## config.mk

```make
export PLATFORM = asap7
export DESIGN_NAME = pc_ctrl
export DESIGN_NICKNAME = d
export VERILOG_FILES = /design/src/rtl/pc_ctrl.sv
export SDC_FILE = /design/constraint.sdc
export NUM_CORES = 1
export LEC_CHECK = 0
export BUFFER_PORTS_ARGS = -buffer_cell BUFx2_ASAP7_75t_R
export CAP_MARGIN = 20
export CORE_UTILIZATION = 38
export CORNER = WC
export CTS_CLUSTER_SIZE = 14
export DETAILED_ROUTE_END_ITERATION = 10
export SYNTH_ARGS = -nofsm -noshare
export SYNTH_HDL_FRONTEND = slang
export SYNTH_SLANG_ARGS = --single-unit
export TNS_END_PERCENT = 50
```

## constraint.sdc

```tcl
# times in ps, capacitances in fF
create_clock -name clk_i -period 605 [get_ports clk_i]
set_input_delay 0 -clock clk_i [delete_from_list [all_inputs] [get_ports clk_i]]
set_output_delay 0 -clock clk_i [all_outputs]
set_load 0.5 [all_outputs]
```

## src/rtl/pc_ctrl.sv

```systemverilog
// Program-counter sequencer with stall, redirect, and a circular return-address stack.
// All state advances on the falling clock edge. An active-high reset clears the state asynchronously.
module pc_ctrl #(
  parameter int unsigned WIDTH     = 32,
  parameter int unsigned RESET_VEC = 0,
  parameter int unsigned STEP      = 4,
  parameter int unsigned RAS_DEPTH = 4
) (
  input  logic             clk_i,
  input  logic             rst_i,
  input  logic             start_i,
  input  logic             hd_i,
  input  logic             redirect_i,
  input  logic [WIDTH-1:0] target_i,
  input  logic             call_i,
  input  logic             ret_i,
  output logic [WIDTH-1:0] pc_o,
  output logic [WIDTH-1:0] pc_seq_o,
  output logic             valid_o,
  output logic             ras_empty_o,
  output logic             ras_full_o,
  output logic             ras_err_o
);

  localparam int unsigned PtrW = $clog2(RAS_DEPTH);
  localparam int unsigned CntW = PtrW + 1;
  localparam logic [WIDTH-1:0] ResetPc = WIDTH'(RESET_VEC);
  localparam logic [WIDTH-1:0] Step    = WIDTH'(STEP);
  localparam logic [CntW-1:0]  CntFull = CntW'(RAS_DEPTH);

  typedef enum logic [0:0] {StIdle, StRun} state_e;

  state_e            state_q;
  logic [WIDTH-1:0]  pc_q;
  logic              valid_q;
  logic              err_q;
  logic [CntW-1:0]   cnt_q;
  logic [PtrW-1:0]   top_q;
  logic [WIDTH-1:0]  ras_mem [RAS_DEPTH];

  logic              run;
  logic              do_push;
  logic [PtrW-1:0]   push_idx;
  logic [WIDTH-1:0]  pc_seq;

  always_comb begin
    run      = (state_q == StRun);
    do_push  = run && !hd_i && redirect_i && call_i;
    push_idx = top_q + PtrW'(1);
    pc_seq   = pc_q + Step;
  end

  always_ff @(negedge clk_i or posedge rst_i) begin
    if (rst_i) begin
      state_q <= StIdle;
      pc_q    <= ResetPc;
      valid_q <= 1'b0;
      err_q   <= 1'b0;
      cnt_q   <= '0;
      top_q   <= '0;
    end else begin
      unique case (state_q)
        StIdle: begin
          if (start_i) begin
            state_q <= StRun;
            pc_q    <= ResetPc;
            valid_q <= 1'b1;
          end
        end
        StRun: begin
          if (!hd_i) begin
            if (redirect_i) begin
              pc_q <= target_i;
              if (call_i) begin
                // When the stack is full, the push lands on the oldest slot.
                top_q <= push_idx;
                if (cnt_q != CntFull) cnt_q <= cnt_q + CntW'(1);
                else err_q <= 1'b1;
              end
            end else if (ret_i) begin
              if (cnt_q != '0) begin
                pc_q  <= ras_mem[top_q];
                top_q <= top_q - PtrW'(1);
                cnt_q <= cnt_q - CntW'(1);
              end else begin
                pc_q  <= pc_seq;
                err_q <= 1'b1;
              end
            end else begin
              pc_q <= pc_seq;
            end
          end
        end
        default: state_q <= StIdle;
      endcase
    end
  end

  // Entry storage needs no reset; only the count and pointer define validity.
  always_ff @(negedge clk_i) begin
    if (do_push) ras_mem[push_idx] <= pc_seq;
  end

  assign pc_o        = pc_q;
  assign pc_seq_o    = pc_seq;
  assign valid_o     = valid_q;
  assign ras_empty_o = (cnt_q == '0);
  assign ras_full_o  = (cnt_q == CntFull);
  assign ras_err_o   = err_q;

endmodule

```

# Word level (Yosys, flattened, before mapping)
# Memory sizes are Yosys's and may differ from the RTL's.
# Index checks and enable logic that the tools add are counted.
dict set report classes {
  n_addsub 5
  n_reduce_logical 13
  eq_ne 8
  muxes 24
  bitwise 2
}
# operator count
set ops {}
lappend ops {{$mux W32} 5}
lappend ops {{$pmux W32 S2} 1}
lappend ops {{$add A32 B3 Y32 const B} 1}
lappend ops {{$mux W3} 5}
lappend ops {{$reduce_and A6 Y1} 2}
lappend ops {{$mux W1} 9}
lappend ops {{$mux W2} 4}
lappend ops {{$ne A2 B2 Y1 const B} 4}
lappend ops {{$reduce_and A5 Y1} 1}
lappend ops {{$ne A2 B1 Y1 const B} 2}
lappend ops {{$reduce_and A2 Y1} 2}
lappend ops {{$reduce_bool A2 Y1} 2}
lappend ops {{$add A3 B1 Y3 const B} 1}
lappend ops {{$eq A3 B3 Y1 const B} 1}
lappend ops {{$logic_and A1 B1 Y1} 3}
lappend ops {{$logic_not A3 Y1} 1}
lappend ops {{$ne A3 B3 Y1 const B} 1}
lappend ops {{$reduce_bool A3 Y1} 1}
lappend ops {{$sub A3 B1 Y3 const B} 1}
lappend ops {{$add A2 B1 Y2 const B} 1}
lappend ops {{$not A1 Y1} 2}
lappend ops {{$sub A2 B1 Y2 const B} 1}
lappend ops {{$logic_not A1 Y1} 1}
dict set report word_totals {
  memories 1
  ram_bits 128
  output_inout_bits 68
  reg_bits 40
  in_bits 39
  elab_cells 59
}
# name depth width rd rd_clocked_by_memory_dff write_ports line
set mem_list {}
lappend mem_list {ras_mem 4 32 1 0 1 39} ;# logic [WIDTH-1:0] ras_mem [RAS_DEPTH];

# Longest topological paths before layout
dict set report depth {
  word_depth 6
  depth_mapped 9
}

==> flow_summary.yaml <==
run_status:
  status: "finished, violations left"
  violations: "setup timing"
critical_path:
  cp_data_required_time_ps: 605
  cp-end-kind: "primary output"
  critPathMaxFanout: 6
  crit_arrival_ps: 865
  critPathKind: "flip-flop to primary output"
  cp-start-kind: "flip-flop"
cts:
  cts_root_buffer: "BUFx4"
  cts_buffers: 17
  cts_tree: "done"
  cts_max_path_buffers: 2
  hold_buffers: 0
  clk_latency_ps: 146
  clock_sinks: 168
  clkTransAtPathRegs_ps: 16
  htree_num_levels: 4
yosys:
  synth-seq-cells: 168
  ys_seq_area_share_pct: 40.0
  netlist_instances: 1035
  syn_area_sq_um: 131
  synth_cell_types: 40
  synth_top_area_share_pct: 28.5
  yosys.area.top_type: "DFFLQNx1"
  avgSynthCellArea_sq_um: 0.127
  yosysWarnings: 1
  synth_area_leaders: "DFFLQNx1 28%, DFFASRHQNx1 12%, AO21x1 11%, NOR2x1 5.5%, NAND2x1 5.3%"
global_route:
  grt_usage_pct: 9.70
  grt_pass1_vias: 9367
  grt-ovfl-total: 0
  grt_pass1_wl_um: 5130
  grt_max_degree: 43
worst_hold_path:
  hold_class: "flip-flop to flip-flop"
finish:
  layout.nets: 1373
  diodes: 0
  layout-drive-gt1-share_pct: 42.4
  instances_no_fill: 1483
  area_delta_synth_final_pct: 24.9
sta:
  rsz0062_at_grt: "true"
  hold_slack_ps: 80.5
  timing.slew.headroom_pct: 31.4
  drv_slew: 0
  finalClockSkew_ps: 24.1
  hold_viol: 0
  setup_ws_ps: -260
  tightest_slew_ps: 219
  setup_viol: 66
routing:
  wl_m2_um: 1370
  first_iter_violations: 191
  m3_length_um: 1620
  firstDrtPassIters: 4
  wl_um: 3420
  vias: 10600
  topRoutingLayerUsed: "M5"
  m4_length_um: 348
  drt-vias-per-instance: 7.13
  drc: 0
  antenna_left: 0
  wl_per_cell_um: 2.31
floorplanning:
  io_pins: 107
  die_x_um: 20.6
  die_h_um: 20.6
  coreArea_sq_um: 340
  initial_core_util_pct: 38.6
  fp-row-count: 68
  dieArea_sq_um: 423
pwr:
  power_density_nw_per_um2: 9010
  p_leak_nw: 1890
  vdd_drop_max_mv: 2.32
flow_run:
  drv_cap: 0
place:
  gp_congestion: 0.580
  port_buffers: 106
  place_hpwl_um: 2520
  dp_cells: 1390
-- where the power goes --
part	internal, mW	total, mW	leakage (nW)	switching, mW
logic	0.377	0.681	1270	0.303
registers	0.464	0.532	496	0.0672
clock network	0.136	0.261	123	0.126
total	0.977	1.47	1890	0.496
-- worst max-delay path: stages, from the launching register on --
cell and delay (ps):
DFFASRHQNx1 91, OR5x1 82, OR3x2 79, BUFx3 46
NOR3x1 29, XNOR2x2 61, BUFx2 29
-- synthesized netlist by cell type --
library cell / n
AO21x1: 164
DFFLQNx1: 128
INVx1: 110
NOR2x1: 83
NAND2x1: 79
BUFx2: 72
AND2x2: 60
OA21x2: 54
OA211x2: 49
DFFASRHQNx1: 40
AND3x1: 30
AO221x1: 20
OR4x1: 20
OR3x1: 18
OAI21x1: 13
XNOR2x2: 13
OR2x2: 11
AO222x2: 8
BUFx3: 8
OA22x2: 6
OR5x1: 6
AND2x4: 5
AND4x1: 5
BUFx6f: 5
XNOR2x1: 4
NOR3x1: 3
AO211x2: 2
AOI21x1: 2
AOI221x1: 2
AOI22x1: 2
NOR2x2: 2
OR3x2: 2
XOR2x2: 2
AND5x1: 1
AO22x1: 1
AO32x1: 1
AOI211x1: 1
INVx2: 1
NAND3x1: 1
TIEHIx1: 1
-- what timing repair did --
action / 4_1_cts / 5_1_grt
resized for setup: 122 / 28
endpoints found under the setup margin: 66 / 67
pin swaps: 8 / 3
setup buffers: 14 / 8
-- registers in the layout, indices dropped and copies added (netlist names) --
register	count
run	1
ras_mem	128
valid_o	1
pc_o	32
top_q	2
cnt_q	3
ras_err_o	1
-- worst paths after layout --
kind	from	endpoint	slack, ps	cells after the start
worst max-delay path	pc_o[6]$_DFFE_NP0P_	pc_seq_o[26]	-260	6
worst min register to register	ras_err_o$_DFFE_NP0P_	ras_err_o$_DFFE_NP0P_	80	1
min in group asynchronous	rst_i	cnt_q[2]$_DFFE_NP0P_	196	2
worst max register to register	pc_o[2]$_DFFE_NP0P_	pc_o[15]$_DFFE_NP0P_	76	8
worst min-delay path	ras_err_o$_DFFE_NP0P_	ras_err_o$_DFFE_NP0P_	80	1
max in group asynchronous	rst_i	pc_o[11]$_DFFE_NP0P_	280	3
-- area by class of cell --
| cell class | instances | area (sq um) |
|---|---|---|
| Fill cell | 1815 | 176 |
| Tie cell | 40 | 1.75 |
| Clock inverter | 51 | 2.87 |
| Inverter | 110 | 5.57 |
| Timing Repair Buffer | 287 | 25.4 |
| Tap cell | 136 | 3.97 |
| Clock buffer | 21 | 4.33 |
| Multi-Input combinational cell | 670 | 67.3 |
| Sequential cell | 168 | 52.5 |
-- through the flow --
step           area [sq um]  setup slack, ps  total power, mW  utilization [%]  TNS [ps]
6_report                164             -260             1.47             48.1     -7119
5_1_grt                 164             -276             1.53             48.1     -8168
2_1_floorplan           134             -119             1.06                -     -2002
3_3_place_gp            152             -126             1.19             44.7     -3931
3_5_place_dp            152             -128             1.19             44.7     -4160
4_1_cts                 162             -260             1.47             47.7     -7291
-- metal layers --
| metal | up-vias | global-route usage, % |
|---|---|---|
| M4 | 95 | 2.68 |
| M2 | 5792 | 23.0 |
| M3 | 636 | 19.2 |
| M5 | 0 | 2.25 |
| M1 | 4050 | - |
| M6 | 0 | 0 |
| M7 | - | 0 |
-- cell usage in the layout (no fill, tap or decap), types with 19 or more instances in the layout --
cell,n
OR4x1,19
BUFx6f,44
AND2x2,59
NOR2x1,82
OA211x2,49
AO221x1,20
NAND2x1,79
OA21x2,54
TIEHIx1,40
INVx2,19
AND3x1,30
AO21x1,164
BUFx3,80
DFFASRHQNx1,40
BUFx2,160
DFFLQNx1,128
INVx1,116
-- logic make-up (layout without fill, tap and decap cells) --
| kind of cell | after synthesis | in the layout | share of synthesized area [%] |
|---|---|---|---|
| flip-flops | 168 | 168 | 40.0 |
| other | 1 | 40 | 0.0334 |
| XOR/XNOR | 19 | 19 | 2.37 |
| buffers and inverters | 196 | 469 | 8.81 |
| AND/OR/NAND/NOR | 326 | 326 | 22.7 |
| AO/OA/AOI/OAI | 325 | 325 | 26.0 |
No activity file was read; power rests on OpenSTA's default activity.
